$ cat config.mk
export PLATFORM = asap7
export DESIGN_NAME = frame_scheduler
export DESIGN_NICKNAME = d
export VERILOG_FILES = /design/src/rtl/frame_scheduler.sv
export SDC_FILE = /design/constraint.sdc
export NUM_CORES = 1
export LEC_CHECK = 0
export BUFFER_PORTS_ARGS = -buffer_cell BUFx2_ASAP7_75t_R
export CAP_MARGIN = 30
export CORE_MARGIN = 1
export CORE_UTILIZATION = 51
export CORNER = BC
export CTS_BUF_LIST = BUFx2_ASAP7_75t_R
export DETAILED_ROUTE_END_ITERATION = 10
export PLACE_DENSITY = 0.84
export SKIP_CTS_REPAIR_TIMING = 1
export SKIP_LAST_GASP = 1
export SLEW_MARGIN = 0
export SYNTH_ARGS = -nofsm -noshare
export SYNTH_HDL_FRONTEND = slang
export SYNTH_SLANG_ARGS = --single-unit
$ cat constraint.sdc
# times in ps, capacitances in fF
create_clock -name clk -period 280 [get_ports clk]
set_input_delay 28 -clock clk [delete_from_list [all_inputs] [get_ports clk]]
set_output_delay 28 -clock clk [all_outputs]
set_load 5 [all_outputs]
$ cat src/rtl/frame_scheduler.sv
// Per-frame sequencer around draw_blocks: clears the back buffer, launches a draw, waits for
// completion, then flips front/back on the next frame_start. Owns the framebuffer write port.
module frame_scheduler #(
  parameter int unsigned                 DRAW_WIDTH     = 640,
  parameter int unsigned                 DRAW_HEIGHT    = 480,
  parameter int unsigned                 DRAW_SIZE      = DRAW_WIDTH * DRAW_HEIGHT,
  parameter int unsigned                 DRAW_ADDRW     = $clog2(DRAW_SIZE),
  parameter int unsigned                 DRAW_DATAW     = 1,
  parameter logic [DRAW_DATAW-1:0]       CLEAR_VALUE    = '0,
  parameter int unsigned                 TIMEOUT_CYCLES = 4194304
) (
  input  logic                  clk,
  input  logic                  rst_n,
  input  logic                  enable,
  input  logic                  frame_start,
  output logic                  draw_start,
  input  logic                  draw_done,
  input  logic [DRAW_ADDRW-1:0] blk_addr,
  input  logic [DRAW_DATAW-1:0] blk_data,
  input  logic                  blk_we,
  output logic [DRAW_ADDRW-1:0] fb_addr_write,
  output logic [DRAW_DATAW-1:0] fb_data_in,
  output logic                  fb_we,
  output logic                  buf_sel,
  output logic                  busy,
  output logic [15:0]           frame_count,
  output logic                  overrun,
  output logic                  timeout,
  input  logic                  clear_sticky
);

  localparam int unsigned TMO_W = $clog2(TIMEOUT_CYCLES + 1);
  localparam logic [DRAW_ADDRW-1:0] LAST_ADDR = DRAW_ADDRW'(DRAW_SIZE - 1);
  localparam logic [TMO_W-1:0]      TMO_LAST  = TMO_W'(TIMEOUT_CYCLES - 1);

  typedef enum logic [1:0] {
    S_IDLE  = 2'd0,
    S_CLEAR = 2'd1,
    S_DRAW  = 2'd2,
    S_PEND  = 2'd3
  } state_t;

  state_t                  state_q, state_d;
  logic [DRAW_ADDRW-1:0]   clr_cnt_q, clr_cnt_d;
  logic [TMO_W-1:0]        tmo_cnt_q, tmo_cnt_d;
  logic                    buf_sel_q, buf_sel_d;
  logic [15:0]             frame_count_q, frame_count_d;
  logic                    draw_start_q, draw_start_d;
  logic                    fb_we_q, fb_we_d;
  logic [DRAW_ADDRW-1:0]   fb_addr_q, fb_addr_d;
  logic [DRAW_DATAW-1:0]   fb_data_q, fb_data_d;
  logic                    overrun_q, overrun_d;
  logic                    timeout_q, timeout_d;
  logic                    overrun_set;
  logic                    timeout_set;

  always_comb begin
    state_d       = state_q;
    clr_cnt_d     = clr_cnt_q;
    tmo_cnt_d     = tmo_cnt_q;
    buf_sel_d     = buf_sel_q;
    frame_count_d = frame_count_q;
    draw_start_d  = 1'b0;
    fb_we_d       = 1'b0;
    fb_addr_d     = '0;
    fb_data_d     = '0;
    overrun_set   = 1'b0;
    timeout_set   = 1'b0;

    case (state_q)
      S_IDLE: begin
        if (frame_start && enable) begin
          state_d   = S_CLEAR;
          clr_cnt_d = '0;
        end
      end

      S_CLEAR: begin
        fb_we_d   = 1'b1;
        fb_addr_d = clr_cnt_q;
        fb_data_d = CLEAR_VALUE;
        if (frame_start) overrun_set = 1'b1;
        if (clr_cnt_q == LAST_ADDR) begin
          state_d      = S_DRAW;
          draw_start_d = 1'b1;
          tmo_cnt_d    = '0;
        end else begin
          clr_cnt_d = clr_cnt_q + 1'b1;
        end
      end

      S_DRAW: begin
        if (blk_we) begin
          fb_we_d   = 1'b1;
          fb_addr_d = blk_addr;
          fb_data_d = blk_data;
        end
        if (frame_start) overrun_set = 1'b1;
        // draw_done takes priority over a coincident terminal count
        if (draw_done) begin
          state_d = S_PEND;
        end else if (tmo_cnt_q == TMO_LAST) begin
          timeout_set = 1'b1;
          state_d     = S_IDLE;
        end else begin
          tmo_cnt_d = tmo_cnt_q + 1'b1;
        end
      end

      S_PEND: begin
        if (frame_start) begin
          buf_sel_d     = ~buf_sel_q;
          frame_count_d = frame_count_q + 16'd1;
          if (enable) begin
            state_d   = S_CLEAR;
            clr_cnt_d = '0;
          end else begin
            state_d = S_IDLE;
          end
        end
      end

      default: state_d = S_IDLE;
    endcase

    overrun_d = overrun_set | (overrun_q & ~clear_sticky);
    timeout_d = timeout_set | (timeout_q & ~clear_sticky);
  end

  always_ff @(posedge clk or negedge rst_n) begin
    if (!rst_n) begin
      state_q       <= S_IDLE;
      clr_cnt_q     <= '0;
      tmo_cnt_q     <= '0;
      buf_sel_q     <= 1'b0;
      frame_count_q <= '0;
      draw_start_q  <= 1'b0;
      fb_we_q       <= 1'b0;
      fb_addr_q     <= '0;
      fb_data_q     <= '0;
      overrun_q     <= 1'b0;
      timeout_q     <= 1'b0;
    end else begin
      state_q       <= state_d;
      clr_cnt_q     <= clr_cnt_d;
      tmo_cnt_q     <= tmo_cnt_d;
      buf_sel_q     <= buf_sel_d;
      frame_count_q <= frame_count_d;
      draw_start_q  <= draw_start_d;
      fb_we_q       <= fb_we_d;
      fb_addr_q     <= fb_addr_d;
      fb_data_q     <= fb_data_d;
      overrun_q     <= overrun_d;
      timeout_q     <= timeout_d;
    end
  end

  assign draw_start    = draw_start_q;
  assign fb_we         = fb_we_q;
  assign fb_addr_write = fb_addr_q;
  assign fb_data_in    = fb_data_q;
  assign buf_sel       = buf_sel_q;
  assign busy          = (state_q != S_IDLE);
  assign frame_count   = frame_count_q;
  assign overrun       = overrun_q;
  assign timeout       = timeout_q;

endmodule

$ cat asap7_excerpts/config.mk
# Some lines of asap7/config.mk
# A value set with ?= is a default, which the design's own settings replace.
export DONT_USE_CELLS          = *x1p*_ASAP7* *xp*_ASAP7*
export DONT_USE_CELLS          += SDF* ICG*
export PLACE_DENSITY ?= 0.60
export MIN_ROUTING_LAYER       ?= M2
export MIN_CLK_ROUTING_LAYER   ?= M4
export MAX_ROUTING_LAYER       ?= M7
$ cat asap7_excerpts/tech.lef
# Some lines of asap7/lef/asap7_tech_1x_201209.lef
LAYER M1
  TYPE ROUTING ;
  DIRECTION VERTICAL ;
  PITCH 0.036 ;
  WIDTH 0.018 ;
END M1
LAYER M2
  TYPE ROUTING ;
  DIRECTION HORIZONTAL ;
  WIDTH 0.018 ;
  PITCH 0.045 0.036 ;
END M2
LAYER M3
  TYPE ROUTING ;
  DIRECTION VERTICAL ;
  PITCH 0.036 ;
  WIDTH 0.018 ;
END M3
LAYER M4
  TYPE ROUTING ;
  DIRECTION HORIZONTAL ;
  PITCH 0.048 ;
  WIDTH 0.024 ;
END M4
LAYER M5
  TYPE ROUTING ;
  DIRECTION VERTICAL ;
  PITCH 0.048 ;
  WIDTH 0.024 ;
END M5
LAYER M6
  TYPE ROUTING ;
  DIRECTION HORIZONTAL ;
  PITCH 0.064 ;
  WIDTH 0.032 ;
END M6
LAYER M7
  TYPE ROUTING ;
  DIRECTION VERTICAL ;
  PITCH 0.064 ;
  WIDTH 0.032 ;
  TYPE ROUTING ;
  DIRECTION VERTICAL ;
END M7
# Some lines of asap7/lef/asap7sc7p5t_28_R_1x_220121a.lef
SITE asap7sc7p5t
  CLASS CORE ;
  SIZE 0.054 BY 0.270 ;
END asap7sc7p5t
$ cat asap7_excerpts/setRC.tcl
# Some lines of asap7/setRC.tcl
# Resistance in kohm and capacitance in fF, per um of wire. Final timing uses extracted values instead.
set_layer_rc -layer M2 -resistance 4.62311E-02 -capacitance 1.84542E-01
set_layer_rc -layer M3 -resistance 3.63251E-02 -capacitance 1.53955E-01
set_layer_rc -layer M4 -resistance 2.03083E-02 -capacitance 1.89434E-01
set_layer_rc -layer M5 -resistance 1.93005E-02 -capacitance 1.71593E-01
set_layer_rc -layer M6 -resistance 1.18619E-02 -capacitance 1.76146E-01
set_layer_rc -layer M7 -resistance 1.25311E-02 -capacitance 1.47030E-01
set_wire_rc -signal -resistance 3.23151E-02 -capacitance 1.73323E-01
set_wire_rc -clock -resistance 5.13971E-02 -capacitance 1.44549E-01
$ cat asap7_excerpts/cells.lib
/* An excerpt, not the whole library; the values are those that the flow read. Cells: for some kinds
   of gate, the type with the most total area after synthesis of the first run. It also covers part
   of the worst setup path after layout of the first run. Some of that path's arcs have their delay
   table, with only the index points near the path's slews and loads. Of an arc's conditions, only
   those that set its delay on the path are kept. Further tables are examples, with their first few
   index points only. Units and nominal conditions, the same in each file, are given once. Other
   cells, attributes and tables are omitted. */
/* asap7/lib/NLDM/asap7sc7p5t_AO_RVT_FF_nldm_211120.lib.gz */
library (asap7sc7p5t_AO_RVT_FF_nldm_211120) {
  delay_model : table_lookup;
  capacitive_load_unit (1,ff);
  leakage_power_unit : "1pW";
  time_unit : "1ps";
  voltage_unit : "1V";
  input_threshold_pct_fall : 50;
  input_threshold_pct_rise : 50;
  nom_temperature : 0;
  nom_voltage : 0.77;
  output_threshold_pct_fall : 50;
  output_threshold_pct_rise : 50;
  slew_lower_threshold_pct_fall : 10;
  slew_lower_threshold_pct_rise : 10;
  slew_upper_threshold_pct_fall : 90;
  slew_upper_threshold_pct_rise : 90;
  operating_conditions (PVT_0P77V_0C) {
    process : 1;
    temperature : 0;
    voltage : 0.77;
  }
  power_lut_template (power_template_7x7_x1) {
    variable_1 : input_transition_time;
    variable_2 : total_output_net_capacitance;
  }
  cell (AO32x1_ASAP7_75t_R) {
    area : 0.11664;
    leakage_power () {
      value : 81.0493;
    }
    pin (Y) {
      direction : output;
      function : "(A1 * A2 * A3) + (B1 * B2)";
      internal_power () {
        related_pin : "B2";
        when : "(!A1 * !A2 * !A3 * B1)";
        rise_power (power_template_7x7_x1) {
          index_1 ("5, 10");
          index_2 ("0.72, 1.44");
          values ( \
            "0.130127, 0.134861", \
            "0.126424, 0.130827" \
          );
        }
      }
    }
    pin (A1) {
      direction : input;
      capacitance : 0.555933;
    }
    pin (A2) {
      direction : input;
      capacitance : 0.469737;
    }
    pin (A3) {
      direction : input;
      capacitance : 0.517448;
    }
    pin (B1) {
      direction : input;
      capacitance : 0.485909;
    }
    pin (B2) {
      direction : input;
      capacitance : 0.443089;
    }
  }
}
/* asap7/lib/NLDM/asap7sc7p5t_INVBUF_RVT_FF_nldm_220122.lib.gz */
library (asap7sc7p5t_INVBUF_RVT_FF_nldm_211120) {
  lu_table_template (delay_template_7x7_x1) {
    variable_1 : input_net_transition;
    variable_2 : total_output_net_capacitance;
  }
  cell (INVx1_ASAP7_75t_R) {
    area : 0.04374;
    leakage_power () {
      value : 32.6162;
    }
    pin (Y) {
      direction : output;
      function : "!A";
      timing () {
        related_pin : "A";
        timing_sense : negative_unate;
        timing_type : combinational;
        cell_fall (delay_template_7x7_x1) {
          index_1 ("20, 40, 80, 160");
          index_2 ("2.88, 5.76, 11.52");
          values ( \
            "14.3589, 21.2492, 34.4354", \
            "18.6943, 27.2499, 40.9069", \
            "24.021, 35.6269, 53.035", \
            "30.6629, 45.8437, 69.4384" \
          );
        }
      }
    }
    pin (A) {
      direction : input;
      capacitance : 0.683716;
    }
  }
}
/* asap7/lib/NLDM/asap7sc7p5t_OA_RVT_FF_nldm_211120.lib.gz */
library (asap7sc7p5t_OA_RVT_FF_nldm_211120) {
  lu_table_template (delay_template_7x7_x1) {
    variable_1 : input_net_transition;
    variable_2 : total_output_net_capacitance;
  }
  cell (OA211x2_ASAP7_75t_R) {
    area : 0.11664;
    pin (Y) {
      direction : output;
      function : "(A1 * B * C) + (A2 * B * C)";
      timing () {
        related_pin : "B";
        timing_sense : positive_unate;
        timing_type : combinational;
        when : "(A1 * A2 * C)";
        cell_fall (delay_template_7x7_x1) {
          index_1 ("40, 80, 160");
          index_2 ("1.44, 2.88");
          values ( \
            "37.2423, 40.0897", \
            "48.6831, 51.7503", \
            "65.2794, 68.6959" \
          );
        }
      }
    }
    pin (A1) {
      direction : input;
      capacitance : 0.541166;
    }
    pin (A2) {
      direction : input;
      capacitance : 0.570419;
    }
    pin (B) {
      direction : input;
      capacitance : 0.437017;
    }
    pin (C) {
      direction : input;
      capacitance : 0.447261;
    }
  }
}
/* asap7/lib/NLDM/asap7sc7p5t_SIMPLE_RVT_FF_nldm_211120.lib.gz */
library (asap7sc7p5t_SIMPLE_RVT_FF_nldm_250407) {
  lu_table_template (delay_template_7x7) {
    variable_1 : input_net_transition;
    variable_2 : total_output_net_capacitance;
  }
  cell (AND2x2_ASAP7_75t_R) {
    area : 0.08748;
    pin (Y) {
      direction : output;
      function : "(A * B)";
      timing () {
        related_pin : "A";
        timing_sense : positive_unate;
        timing_type : combinational;
        cell_fall (delay_template_7x7) {
          index_1 ("20, 40, 80, 160");
          index_2 ("1.44, 2.88, 5.76");
          values ( \
            "19.8157, 22.0731, 25.917", \
            "25.0816, 27.4386, 31.3662", \
            "32.54, 35.0937, 39.1746", \
            "43.3031, 46.1448, 50.5439" \
          );
        }
      }
    }
    pin (A) {
      direction : input;
      capacitance : 0.565527;
    }
    pin (B) {
      direction : input;
      capacitance : 0.577011;
    }
  }
  cell (OR2x2_ASAP7_75t_R) {
    area : 0.08748;
    pin (Y) {
      direction : output;
      function : "(A) + (B)";
      timing () {
        related_pin : "A";
        timing_sense : positive_unate;
        timing_type : combinational;
        cell_fall (delay_template_7x7) {
          index_1 ("10, 20, 40");
          index_2 ("1.44, 2.88, 5.76");
          values ( \
            "17.8061, 20.2612, 24.362", \
            "20.041, 22.4971, 26.5933", \
            "23.4809, 26.0188, 30.2268" \
          );
        }
      }
    }
    pin (A) {
      direction : input;
      capacitance : 0.574119;
    }
    pin (B) {
      direction : input;
      capacitance : 0.572042;
    }
  }
  cell (OR4x1_ASAP7_75t_R) {
    area : 0.10206;
    pin (Y) {
      direction : output;
      function : "(A) + (B) + (C) + (D)";
      timing () {
        related_pin : "D";
        timing_sense : positive_unate;
        timing_type : combinational;
        cell_fall (delay_template_7x7) {
          index_1 ("5, 10, 20");
          index_2 ("11.52, 23.04");
          values ( \
            "55.1036, 82.0395", \
            "55.8902, 82.8226", \
            "57.4055, 84.3501" \
          );
        }
      }
    }
    pin (A) {
      direction : input;
      capacitance : 0.65693;
    }
    pin (B) {
      direction : input;
      capacitance : 0.613645;
    }
    pin (C) {
      direction : input;
      capacitance : 0.612334;
    }
    pin (D) {
      direction : input;
      capacitance : 0.630443;
    }
  }
  cell (XNOR2x2_ASAP7_75t_R) {
    area : 0.16038;
    cell_leakage_power : 154.365;
    leakage_power () {
      value : 154.365;
    }
    pin (Y) {
      direction : output;
      function : "(A * B) + (!A * !B)";
    }
    pin (A) {
      direction : input;
      capacitance : 1.08224;
    }
    pin (B) {
      direction : input;
      capacitance : 1.01434;
    }
  }
}
/* asap7/lib/NLDM/asap7sc7p5t_SEQ_RVT_FF_nldm_220123.lib */
library (asap7sc7p5t_SEQ_RVT_FF_nldm_220123) {
  lu_table_template (delay_template_7x7) {
    variable_1 : input_net_transition;
    variable_2 : total_output_net_capacitance;
  }
  power_lut_template (passive_power_template_7x1) {
    variable_1 : input_transition_time;
  }
  cell (DFFASRHQNx1_ASAP7_75t_R) {
    area : 0.37908;
    leakage_power () {
      value : 190.671;
    }
    pin (QN) {
      direction : output;
      function : "IQN";
      timing () {
        related_pin : "CLK";
        timing_sense : non_unate;
        timing_type : rising_edge;
        cell_rise (delay_template_7x7) {
          index_1 ("20, 40");
          index_2 ("5.76, 11.52");
          values ( \
            "60.2201, 76.7139", \
            "64.1477, 80.6348" \
          );
        }
      }
    }
    pin (CLK) {
      direction : input;
      capacitance : 0.503152;
      internal_power () {
        when : "(!D * !RESETN * !SETN * !QN)";
        rise_power (passive_power_template_7x1) {
          index_1 ("5, 10");
          values ( \
            "0.3345, 0.32966" \
          );
        }
      }
    }
    pin (D) {
      direction : input;
      capacitance : 0.623429;
    }
    pin (RESETN) {
      direction : input;
      capacitance : 0.802909;
    }
    pin (SETN) {
      direction : input;
      capacitance : 1.16446;
    }
    ff (IQN,IQNN) {
      clear : "!SETN";
      clocked_on : "CLK";
      next_state : "!D";
      preset : "!RESETN";
    }
  }
}
# [Word-level counts from Yosys, hierarchy flattened]
# Index checks and enable logic that the tools add are counted.
[classes] bitwise=6 reduce_logical=10 n_eq_ne=13 add_sub_neg=3 mux=29
[ops] operator="two-way mux 19 bit" n=5
[ops] operator="two-way mux 23 bit" n=3
[ops] operator="case mux 19 bit (3 select lines)" n=1
[ops] operator="case mux 23 bit (2 select lines)" n=1
[ops] operator="case mux 19 bit (2 select lines)" n=1
[ops] operator="adder 23 x 1 -> 23 bit (second input constant)" n=1
[ops] operator="== test 23 x 22 -> 1 bit (second input constant)" n=1
[ops] operator="adder 19 x 1 -> 19 bit (second input constant)" n=1
[ops] operator="== test 19 bit (second input constant)" n=1
[ops] operator="adder 16 x 1 -> 16 bit (second input constant)" n=1
[ops] operator="!= test 2 bit (second input constant)" n=7
[ops] operator="two-way mux 1 bit" n=11
[ops] operator="two-way mux 2 bit" n=5
[ops] operator="case mux 2 bit (4 select lines)" n=1
[ops] operator="AND reduction 4 bit" n=2
[ops] operator="AND reduction 5 bit" n=1
[ops] operator="== test 2 bit (second input constant)" n=2
[ops] operator="nonzero test 2 bit" n=2
[ops] operator="!= test 3 bit (second input constant)" n=1
[ops] operator="nonzero test 3 bit" n=1
[ops] operator="bitwise AND 1 bit" n=2
[ops] operator="== test 2 x 1 -> 1 bit (second input constant)" n=1
[ops] operator="logical NOT 2 bit" n=1
[ops] operator="inverter 1 bit" n=2
[ops] operator="5 further kinds" n=6
[word_totals] register_bits=85

# [Depth between registers and ports, before layout]
# Gate-level depths: netlist of the first run.
[depth] depth_word=5 mapped_depth=8

# [Worst setup path after synthesis of the first run]
# OpenSTA, ideal clock, no wires.
[synth_path] path_kind="flip-flop to flip-flop" startpoint="reg tmo_cnt_q[1]" endpoint="reg tmo_cnt_q[6]" path_buffers=2 setup_slack_ps=41.3 t_arrival_ps=224.0 stages_incl_launch_ff=8 period_less_slack_ps=238.7 required_time_ps=265.3 path_cell_list="DFFASRHQNx1 -> OR5x1 -> BUFx3 -> OR4x2 -> OAI21x1 -> BUFx6f -> AO32x1 -> OA21x2"
[synth_between] elab_chain_len=4 word_cells_on_any_way=7 cone_classes="add/sub (1); eq/ne (2); mux (3); reduce/logical (1)"
[synth_rtl] item="start: declaration" line="45" source="logic [TMO_W-1:0] tmo_cnt_q, tmo_cnt_d;"
[synth_rtl] item="start signal: assignment" line="146" source="tmo_cnt_q <= tmo_cnt_d;"
[synth_rtl] item="adder 23 x 1 -> 23 bit" line="106" source="tmo_cnt_d = tmo_cnt_q + 1'b1;"
[synth_rtl] item="two-way mux 23 bit" line="102" source="end else if (tmo_cnt_q == TMO_LAST) begin"
[synth_rtl] item="two-way mux 23 bit" line="100" source="if (draw_done) begin"
[synth_rtl] item="case mux 23 bit (2 select lines)" line="70" source="case (state_q)"
# Several ways; a longest one is shown, not always the timed one. The select of a mux whose other input is x is not followed.
# A chain may end at the register's enable or synchronous reset.

# [Final worst setup path of the first run]
[layout_path] startpoint="reg state_q[1]" endpoint="reg clr_cnt_q[9]"
[layout_between] elab_chain_len=3 word_cells_on_any_way=10 cone_classes="eq/ne (6); mux (1); reduce/logical (3)"
[layout_rtl] item="start: declaration" line="43" source="state_t state_q, state_d;"
[layout_rtl] item="start signal: assignment" line="144" source="state_q <= state_d;"
[layout_rtl] item="== test 2 x 1 -> 1 bit, or another cell as far along" line="70"
[layout_rtl] item="!= test 2 bit (no line) or nonzero test 3 bit (tied branches)"
[layout_rtl] item="AND reduction 5 bit (no line)"
[layout_rtl] item="end signal: assignment" line="145" source="clr_cnt_q <= clr_cnt_d;"
[layout_rtl] item="end: declaration" line="44" source="logic [DRAW_ADDRW-1:0] clr_cnt_q, clr_cnt_d;"
# Several ways; a longest one is shown, not always the timed one.

# [Cells and area after synthesis of the first run, for the excerpt's cell types]
[synth_cells_by_type] cell_type="DFFASRHQNx1" n=85 total_area_um2=32.222
[synth_cells_by_type] cell_type="AO32x1" n=36 total_area_um2=4.199
[synth_cells_by_type] cell_type="INVx1" n=71 total_area_um2=3.106
[synth_cells_by_type] cell_type="XNOR2x2" n=19 total_area_um2=3.047
[synth_cells_by_type] cell_type="OR4x1" n=14 total_area_um2=1.429
[synth_cells_by_type] cell_type="OR2x2" n=13 total_area_um2=1.137
[synth_cells_by_type] cell_type="AND2x2" n=8 total_area_um2=0.700
[synth_cells_by_type] cell_type="OA211x2" n=5 total_area_um2=0.583
[synth_cells_by_type] cell_type="types not in the excerpt (29)" n=191 total_area_um2=19.523
[synth_cells_by_type] cell_type="total" n=442 total_area_um2=65.945

# [Worst setup path after layout of the first run, arc by arc]
# With extracted wires. A load is pins plus wire; the timer also models wire resistance, so a delay can differ from the table's value at that load.
[layout_path_start] path_kind="flip-flop to flip-flop" launch_clk_at_ps=49.4
[layout_arcs] cell_type="DFFASRHQNx1" arc="CLK to QN" edge_in_out="rise to rise" wire_delay_in_ps=0.0 in_slew_ps=29.8 fanout=10 load_fF=8.22 cell_delay_ps=68.8
[layout_arcs] cell_type="INVx1" arc="A to Y" edge_in_out="rise to fall" wire_delay_in_ps=1.0 in_slew_ps=60.1 fanout=8 load_fF=6.37 cell_delay_ps=33.0
[layout_arcs] cell_type="AND2x2" arc="A to Y" edge_in_out="fall to fall" wire_delay_in_ps=0.2 in_slew_ps=44.2 fanout=2 load_fF=1.50 cell_delay_ps=25.9
[layout_arcs] cell_type="OR4x1" arc="D to Y" edge_in_out="fall to fall" wire_delay_in_ps=0.1 in_slew_ps=9.1 fanout=18 load_fF=13.61 cell_delay_ps=58.9
[layout_arcs] cell_type="OA211x2" arc="B to Y" edge_in_out="fall to fall" wire_delay_in_ps=3.9 in_slew_ps=78.1 fanout=1 load_fF=0.74 cell_delay_ps=46.6
[layout_arcs] cell_type="OR2x2" arc="A to Y" edge_in_out="fall to fall" wire_delay_in_ps=0.1 in_slew_ps=11.1 fanout=1 load_fF=0.88 cell_delay_ps=17.1
[layout_path_end] t_arrival_ps=305.1 required_time_ps=329.0 setup_slack_ps=23.9

==> impl_metrics.ini, run 1 <==
[timing]
setup_violations = 0
timing.fmax_ghz = 3.90
rsz0062_at_grt = no
hold_viol = 0
fin_setup_tns_ps = 0
relSlewSlack_pct = 61.6
fin_hold_ws_ps = 2.79
drv_slew = 0
worst_pin_slew_ps = 123
finalCriticalPeriod_ps = 256
finalCritPeriodShare_pct = 91.5
clock_skew_ps = 5.51

[final_layout]
layout-drive-gt1-share_pct = 33.2
fin_util_pct = 64.3
instances_no_fill = 727
syn2layout_area_growth_pct = 22.4
fin_nets = 667
num_antenna_cells = 0
fillCellCount = 591
fin_area_sq_um = 80.7

[floorplan]
dieArea_sq_um = 179
dieHeight_um = 13.4
rows = 41
start_util_pct = 52.5
io_pins = 69
die_x_um = 13.4
core_sq_um = 126

[power]
power.density_nw_per_um2 = 18700
power_leakage_nw = 37.2
ir_drop_uv = 6460

[synth]
synth_top_area_share_pct = 48.9
synth_area_sq_um = 65.9
synth_top_area_cell = DFFASRHQNx1
yosys_register_bits = 85
netlist_instances = 442
synth.distinct_cells = 37
synth_xor_area_share_pct = 4.86
synthAdderAreaFrac_pct = 0
synth_comb_area_leader = compound AO/OA/AOI/OAI gates
ys_warn_count = 1
synth_area_leaders = DFFASRHQNx1 (49%), AO32x1 (6.4%), INVx1 (4.7%), XNOR2x2 (4.6%), OR3x1 (4.5%)
synthSimpleGateAreaFrac_pct = 17.8
synth-compound-area-share_pct = 20.6
ys_seq_area_share_pct = 48.9
avgSynthCellArea_sq_um = 0.149

[routing]
drc = 0
wire_per_inst_um = 1.85
drt_iter0_markers = 162
drtPass1Iterations = 4
vias_per_cell = 7.03
vias = 5114
antenna_left = 0
wl_um = 1340

[clock_tree]
cts_root_buf = BUFx2
cts_max_path_buffers = 2
cts.sinks = 85
clk_pin_slew_ps = 33
insertion_delay_ps = 51
cts_buffers = 9
cts_tree = done
htreeDepth = 3

[placement]
place.gp.congestion = 0.556
io_buffers = 68
dp_hpwl_um = 949
numPlacedInstances = 666
place_area_sq_um = 76.3

[min_path]
min_path_type = in2reg

[grt]
grt_max_degree = 67
grt_usage_pct = 8.95
grt-ovfl-total = 0
grt_first_pass_wirelength_um = 2100
grt_pass1_vias = 4405

[worst_setup_path]
cp.arrival_ps = 305
crit_type = reg2reg
crit_slowest_cell = DFFASRHQNx1
start_kind = flip-flop
end_kind = flip-flop
crit_fanout = 18
required_ps = 329
slowest_delay_ps = 69
rrSetupSlack_ps = 24
cp_cell_sequence = INVx1 > AND2x2 > OR4x1 > OA211x2 > OR2x2

[status]
status = completed

[run]
drv_cap = 0
## state kept, by name, indices dropped and copies added, names as in the netlist
| name | flops |
|---|---|
| tmo_cnt_q | 23 |
| clr_cnt_q | 19 |
| fb_addr_write | 19 |
| frame_count | 16 |
| state_q | 2 |
| buf_sel | 1 |
| draw_start | 1 |
| fb_data_in | 1 |
| fb_we | 1 |
| overrun | 1 |
| timeout | 1 |
## worst max-delay path: cells and delay by family (launching register included)
kind / cells / cell delay (ps)
AND/OR/NAND/NOR: 3 / 102
buffers and inverters: 1 / 33
flip-flops: 1 / 69
AO/OA/AOI/OAI: 1 / 47
## per-layer routing
| layer | vias to the layer above | GRT usage [%] | wire length (um) |
|---|---|---|---|
| M1 | 1871 | - | - |
| M6 | 0 | 0 | 0 |
| M3 | 408 | 17.8 | 669 |
| M5 | 0 | 3.47 | 49 |
| M7 | - | 0 | 0 |
| M2 | 2787 | 20.4 | 447 |
| M4 | 48 | 2.63 | 176 |
## kinds of logic (layout without fill, tap and decap cells)
kind of cell	Yosys count	count (layout)
buf+inv	95	214
flops	85	85
compound gates	117	117
simple gates	124	124
other cells	1	85
xor+xnor	20	20
## final timing paths
path,startpoint,to,cells past startpoint
max in group asynchronous,rst_n,tmo_cnt_q[13],4
max,state_q[1],clr_cnt_q[9],5
min reg2reg,tmo_cnt_q[22],tmo_cnt_q[22],1
min,clear_sticky,overrun,4
max reg2reg,state_q[1],clr_cnt_q[9],5
min in group asynchronous,rst_n,state_q[0],4
## synthesized netlist by cell type, drive strengths merged
cell type / count
OA211: 5
AND4: 8
OR4: 15
OA21: 16
TIEHI: 1
XOR2: 1
NOR3: 2
AOI21: 2
AO21: 19
AND3: 6
DFFASRHQN: 85
INV: 71
AOI22: 7
AOI221: 1
OR5: 8
AO31: 1
NAND2: 18
OAI22: 3
OR2: 13
OAI21: 24
XNOR2: 19
NOR2: 9
AND2: 8
OA31: 1
AOI211: 2
OR3: 36
AO32: 36
BUF: 24
AND5: 1
## final cells by class
class / instances / area, sq um / share of cell area, %
clock buffer: 9 / 0.656 / 0.813
clock inverter: 7 / 0.496 / 0.614
inverter: 71 / 3.11 / 3.85
multi-input combinational: 261 / 28.6 / 35.4
sequential: 85 / 32.2 / 39.9
tap: 82 / 2.39 / 2.96
tie: 85 / 3.72 / 4.61
timing repair buffer: 127 / 9.58 / 11.9
## placed cells by master, fill, tap and decap left out, drive strengths merged
| cell type | n |
|---|---|
| AOI21 | 2 |
| TIEHI | 85 |
| AO32 | 36 |
| AOI221 | 1 |
| AO31 | 1 |
| INV | 78 |
| OR4 | 15 |
| OR5 | 8 |
| OA21 | 16 |
| NOR2 | 9 |
| AND3 | 6 |
| AOI22 | 7 |
| DFFASRHQN | 85 |
| OAI21 | 24 |
| BUF | 136 |
| AND5 | 1 |
| XOR2 | 1 |
| OAI22 | 3 |
| XNOR2 | 19 |
| OA31 | 1 |
| AND4 | 8 |
| AOI211 | 2 |
| AND2 | 8 |
| AO21 | 19 |
| NAND2 | 18 |
| OR3 | 36 |
| OA211 | 5 |
| NOR3 | 2 |
| OR2 | 13 |
## per-stage QoR
| step | power (W) | worst slack, ps |
|---|---|---|
| finish | 0.00151 | 23.9 |
| CTS | 0.00149 | 27.3 |
| global placement | 0.00127 | 35.8 |
| global route | 0.00156 | 20.1 |
| floorplan | 0.00114 | 41.3 |
| detailed placement | 0.00128 | 31.0 |
## power by group
group          internal (W)  total (W)  switching, W
clock network     0.0000559   0.000221      0.000165
logic              0.000304   0.000744      0.000440
registers          0.000455   0.000546     0.0000908
total              0.000815    0.00151      0.000695
No activity file was read; power rests on OpenSTA's default activity.
==> inputs of run 2 (changes only) <==
--- a/config.mk
+++ b/config.mk
@@ -7,7 +7,7 @@
 export LEC_CHECK = 0
 export BUFFER_PORTS_ARGS = -buffer_cell BUFx2_ASAP7_75t_R
 export CAP_MARGIN = 30
-export CORE_MARGIN = 1
+export CORE_MARGIN = 1.5
 export CORE_UTILIZATION = 51
 export CORNER = BC
 export CTS_BUF_LIST = BUFx2_ASAP7_75t_R
==> constraint.sdc (replaced) <==
# times in ps, capacitances in fF
create_clock -name clk -period 317 [get_ports clk]
set_input_delay 95.1 -clock clk [delete_from_list [all_inputs] [get_ports clk]]
set_output_delay 95.1 -clock clk [all_outputs]
set_load 5 [all_outputs]
==> run 2 against run 1 <==
  * Sequential share of layout area up 1.9 points
  * Power down 13%
  * Combinational power down 16%
  * Final cell count down 6.9%
  * Setup slack better by 17 ps
  * Highest routed layer is now M6
==> impl_metrics.ini, run 2 (synthesis results as in run 1) <==
[status]
status = completed

[power]
intPower_w = 0.000700
power_leakage_nw = 34.7
p_sw_share_pct = 46.6
p_comb_share_pct = 47.9
power.density_nw_per_um2 = 17000
p_sw_w = 0.000612
p_clk_share_pct = 15.6
seqPwrFrac_pct = 36.5
ir_drop_uv = 6150

[routing]
vias_per_cell = 7.25
drtPass1Iterations = 4
drt_iter0_markers = 101
wl_um = 1340
drc = 0
vias = 4909
antenna_left = 0
wire_per_inst_um = 1.97

[final_layout]
syn2layout_area_growth_pct = 16.8
layout-drive-gt1-share_pct = 27.6
fin_area_sq_um = 77.1
final_cell_mix = DFFASRHQNx1 (85), TIEHIx1 (85), BUFx2 (77)
instances_no_fill = 677
num_antenna_cells = 0
fin_nets = 617
largest_reg_flops = 23
top_register = tmo_cnt_q

[timing]
finalCriticalPeriod_ps = 276
fin_setup_tns_ps = 0
timing.fmax_ghz = 3.63
rsz0062_at_grt = no
worst_pin_slew_ps = 102
setup_violations = 0
drv_slew = 0
finalCritPeriodShare_pct = 87.0
clock_skew_ps = 5.72
relSlewSlack_pct = 68.3
hold_viol = 0

[grt]
grt-ovfl-total = 0
grt_pass1_vias = 4518
grt_max_degree = 37
grt_usage_pct = 7.90
grt_first_pass_wirelength_um = 2180

[clock_tree]
cts_max_path_buffers = 2
cts_root_buf = BUFx2
htreeDepth = 3
cts_tree = done
clk_pin_slew_ps = 34
cts_buffers = 9
insertion_delay_ps = 51
cts.sinks = 85

[floorplan]
core_sq_um = 126
dieArea_sq_um = 207
start_util_pct = 52.5
dieHeight_um = 14.4
rows = 41
io_pins = 69
die_x_um = 14.4

[worst_setup_path]
slowest_delay_ps = 58
cp_cell_sequence = BUFx3 > NAND2x1 > BUFx2
crit_slowest_cell = DFFASRHQNx1
end_kind = primary output
cp.arrival_ps = 181
crit_type = reg2out
required_ps = 222
crit_fanout = 19
start_kind = flip-flop

[placement]
io_buffers = 68
numPlacedInstances = 661
place.gp.congestion = 0.570
dp_hpwl_um = 974
place_area_sq_um = 75.8

[min_path]
min_path_type = reg2reg

[run]
drv_cap = 0
-- run 2: changes by cell type in the layout (fill, tap and decap cells not counted) --
cell / change
BUFx2: -45
BUFx3: -4
BUFx6f: -1
INVx2: -4
INVx3: +2
INVx4: +1
INVx5: +1
-- run 2: cell type report --
| cell class | instances | area [sq um] |
|---|---|---|
| Clock buffer | 9 | 0.656 |
| Sequential cell | 85 | 32.2 |
| Multi-Input combinational cell | 261 | 28.6 |
| Tap cell | 82 | 2.39 |
| Inverter | 71 | 3.11 |
| Clock inverter | 7 | 0.598 |
| Fill cell | 634 | 48.5 |
| Timing Repair Buffer | 77 | 5.80 |
| Tie cell | 85 | 3.72 |
-- run 2: final timing paths --
path | startpoint | to | slack, ps | cells past startpoint
max | state_q[0] | busy | 41 | 3
min | tmo_cnt_q[22] | tmo_cnt_q[22] | 39 | 1
max reg2reg | clr_cnt_q[0] | tmo_cnt_q[3] | 45 | 5
min reg2reg | tmo_cnt_q[22] | tmo_cnt_q[22] | 39 | 1
max in group asynchronous | rst_n | frame_count[7] | 189 | 2
min in group asynchronous | rst_n | clr_cnt_q[17] | 55 | 1
-- run 2: per-layer routing --
metal  up-vias  track usage, %  routed length (um)
M1        1771               -                   -
M2        2689            17.6                 466
M3         401            15.9                 675
M4          46            3.26                 162
M5           2            1.95                  30
M6           0               0                   1
M7           -               0                   0
-- run 2: per-stage QoR --
stage	power, W	hold slack (ps)	util, %	worst slack (ps)
2_1_floorplan	0.00101	35.7	-	72.8
3_3_place_gp	0.00110	37.5	60.4	46.1
3_5_place_dp	0.00112	38.0	60.4	40.7
4_1_cts	0.00131	38.7	61.4	41.9
5_1_grt	0.00136	40.1	61.4	34.7
6_report	0.00131	38.9	61.4	41.4
-- run 2: critical path: cells and delay by family (launching register included) --
| family | cells | cell delay [ps] |
|---|---|---|
| DFF | 1 | 58 |
| buffers and inverters | 2 | 54 |
| and+or+nand+nor | 1 | 16 |
-- run 2: power by group through the flow --
| stage | Clock (W) | Combinational (W) | Sequential (W) |
|---|---|---|---|
| 6_report | 0.000205 | 0.000628 | 0.000479 |
| 4_1_cts | 0.000207 | 0.000629 | 0.000479 |
| 5_1_grt | 0.000219 | 0.000654 | 0.000485 |
| 2_1_floorplan | 0 | 0.000535 | 0.000474 |
| 3_3_place_gp | 0 | 0.000618 | 0.000486 |
| 3_5_place_dp | 0 | 0.000627 | 0.000488 |
==> inputs of run 3 (changes only) <==
==> constraint.sdc (replaced) <==
# times in ps, capacitances in fF
create_clock -name clk -period 317 [get_ports clk]
set_input_delay 31.7 -clock clk [delete_from_list [all_inputs] [get_ports clk]]
set_output_delay 31.7 -clock clk [all_outputs]
set_load 5 [all_outputs]
==> run 3 against run 2 <==
  * Power decreased by 0.20%
  * Fmax grew 0.79%
  * Clock power fell by 3%
  * Count of clock-buffer cells in the layout unchanged
  * Register-to-register slack worse by 2 ps
  * Highest routed layer is now M5
  * Global-route usage is essentially flat
  * Via count is 0.33% lower
  * Critical endpoint is now clr_cnt_q[17]
  * Sequential cell count unchanged
  * Die area is the same
==> impl_metrics.ini, run 3 (synthesis results as in run 1) <==
[status]
status = completed

[floorplan]
io_pins = 69
die_x_um = 14.4
rows = 41
dieHeight_um = 14.4
start_util_pct = 52.5
core_sq_um = 126
dieArea_sq_um = 207

[worst_setup_path]
end_kind = flip-flop
crit_type = reg2reg
start_kind = flip-flop
required_ps = 363
cp_cell_sequence = INVx1 > AND2x2 > OR4x1 > OA211x2 > AO21x1
crit_slowest_cell = DFFASRHQNx1
cp.arrival_ps = 320
slowest_delay_ps = 69
rrSetupSlack_ps = 44
crit_fanout = 29

[power]
power.density_nw_per_um2 = 16700
ir_drop_uv = 5320
power_leakage_nw = 35.6

[clock_tree]
cts.sinks = 85
cts_tree = done
insertion_delay_ps = 52
cts_root_buf = BUFx2
clk_pin_slew_ps = 35
cts_max_path_buffers = 2
cts_buffers = 9
htreeDepth = 3

[routing]
wl_um = 1340
wire_per_inst_um = 1.92
drt_iter0_markers = 170
vias = 4893
drc = 0
vias_per_cell = 7.00
antenna_left = 0
drtPass1Iterations = 4

[timing]
finalCritPeriodShare_pct = 86.3
hold_viol = 0
finalCriticalPeriod_ps = 273
rsz0062_at_grt = no
clock_skew_ps = 6.69
setup_violations = 0
timing.fmax_ghz = 3.66
fin_setup_tns_ps = 0
drv_slew = 0
relSlewSlack_pct = 46.8
worst_pin_slew_ps = 170

[placement]
place.gp.congestion = 0.563
io_buffers = 68
dp_hpwl_um = 968
numPlacedInstances = 660

[run]
drv_cap = 0

[grt]
grt_pass1_vias = 4432
grt_max_degree = 48
grt_first_pass_wirelength_um = 2160
grt-ovfl-total = 0
grt_usage_pct = 7.86

[final_layout]
instances_no_fill = 699
num_antenna_cells = 0
layout_commonest_cell = BUFx2
regArea_sq_um = 32.2
fin_nets = 639
largest_reg_flops = 23
multiInputGateArea_sq_um = 28.6
layout-drive-gt1-share_pct = 30.1
syn2layout_area_growth_pct = 19.2
top_register = tmo_cnt_q
final_cell_mix = BUFx2 (100), DFFASRHQNx1 (85), TIEHIx1 (85)
fillCellCount = 632

[min_path]
min_path_type = in2async
[run 3: layout make-up]
type | instances | area share (%)
tap | 82 | 3.04
tie | 85 | 4.73
clock buffer | 9 | 0.835
sequential | 85 | 41.0
multi-input combinational | 261 | 36.3
clock inverter | 7 | 0.686
inverter | 71 | 3.95
timing repair buffer | 99 | 9.41
[run 3: worst max-delay path: cells and delay by family, from the launching register on]
kind | cells | cell delay, ps
and+or+nand+nor | 2 | 108
DFF | 1 | 69
AOI/OAI and AO/OA | 2 | 64
buffers and inverters | 1 | 24
[run 3: worst paths after layout]
check,startpoint,to,depth (start not counted)
worst max-delay path,state_q[0],clr_cnt_q[17],5
worst min-delay path,rst_n,clr_cnt_q[16],1
worst max register to register,state_q[0],clr_cnt_q[17],5
worst min register to register,tmo_cnt_q[22],tmo_cnt_q[22],1
max in group asynchronous,rst_n,frame_count[1],2
min in group clk,blk_addr[4],fb_addr_write[4],3
[run 3: power breakdown]
group | total [W] | switching, W | leakage (nW) | internal (W)
Clock | 0.000198 | 0.000147 | 0.766 | 0.0000512
Sequential | 0.000484 | 0.0000819 | 9.01 | 0.000402
Combinational | 0.000627 | 0.000378 | 25.8 | 0.000249
Total | 0.00131 | 0.000607 | 35.6 | 0.000702
[run 3: metal layers]
metal / up-vias / global-route usage [%] / wire [um]
M1: 1815 / - / -
M2: 2654 / 18.0 / 476
M3: 374 / 15.1 / 648
M4: 50 / 2.77 / 169
M5: 0 / 2.87 / 48
M6: 0 / 0 / 0
M7: - / 0 / 0
[run 3: metrics by stage]
stage	total power (W)	setup slack [ps]	utilization, %	area (sq um)	hold WS, ps
finish	0.00131	43.5	62.6	78.6	4.29
global route	0.00136	37.0	62.6	78.6	0.668
CTS	0.00131	48.5	61.3	76.9	-17.6
detailed placement	0.00111	53.4	60.3	75.7	37.6
global placement	0.00110	58.9	60.3	75.7	37.3
floorplan	0.00101	78.3	-	69.6	14.8
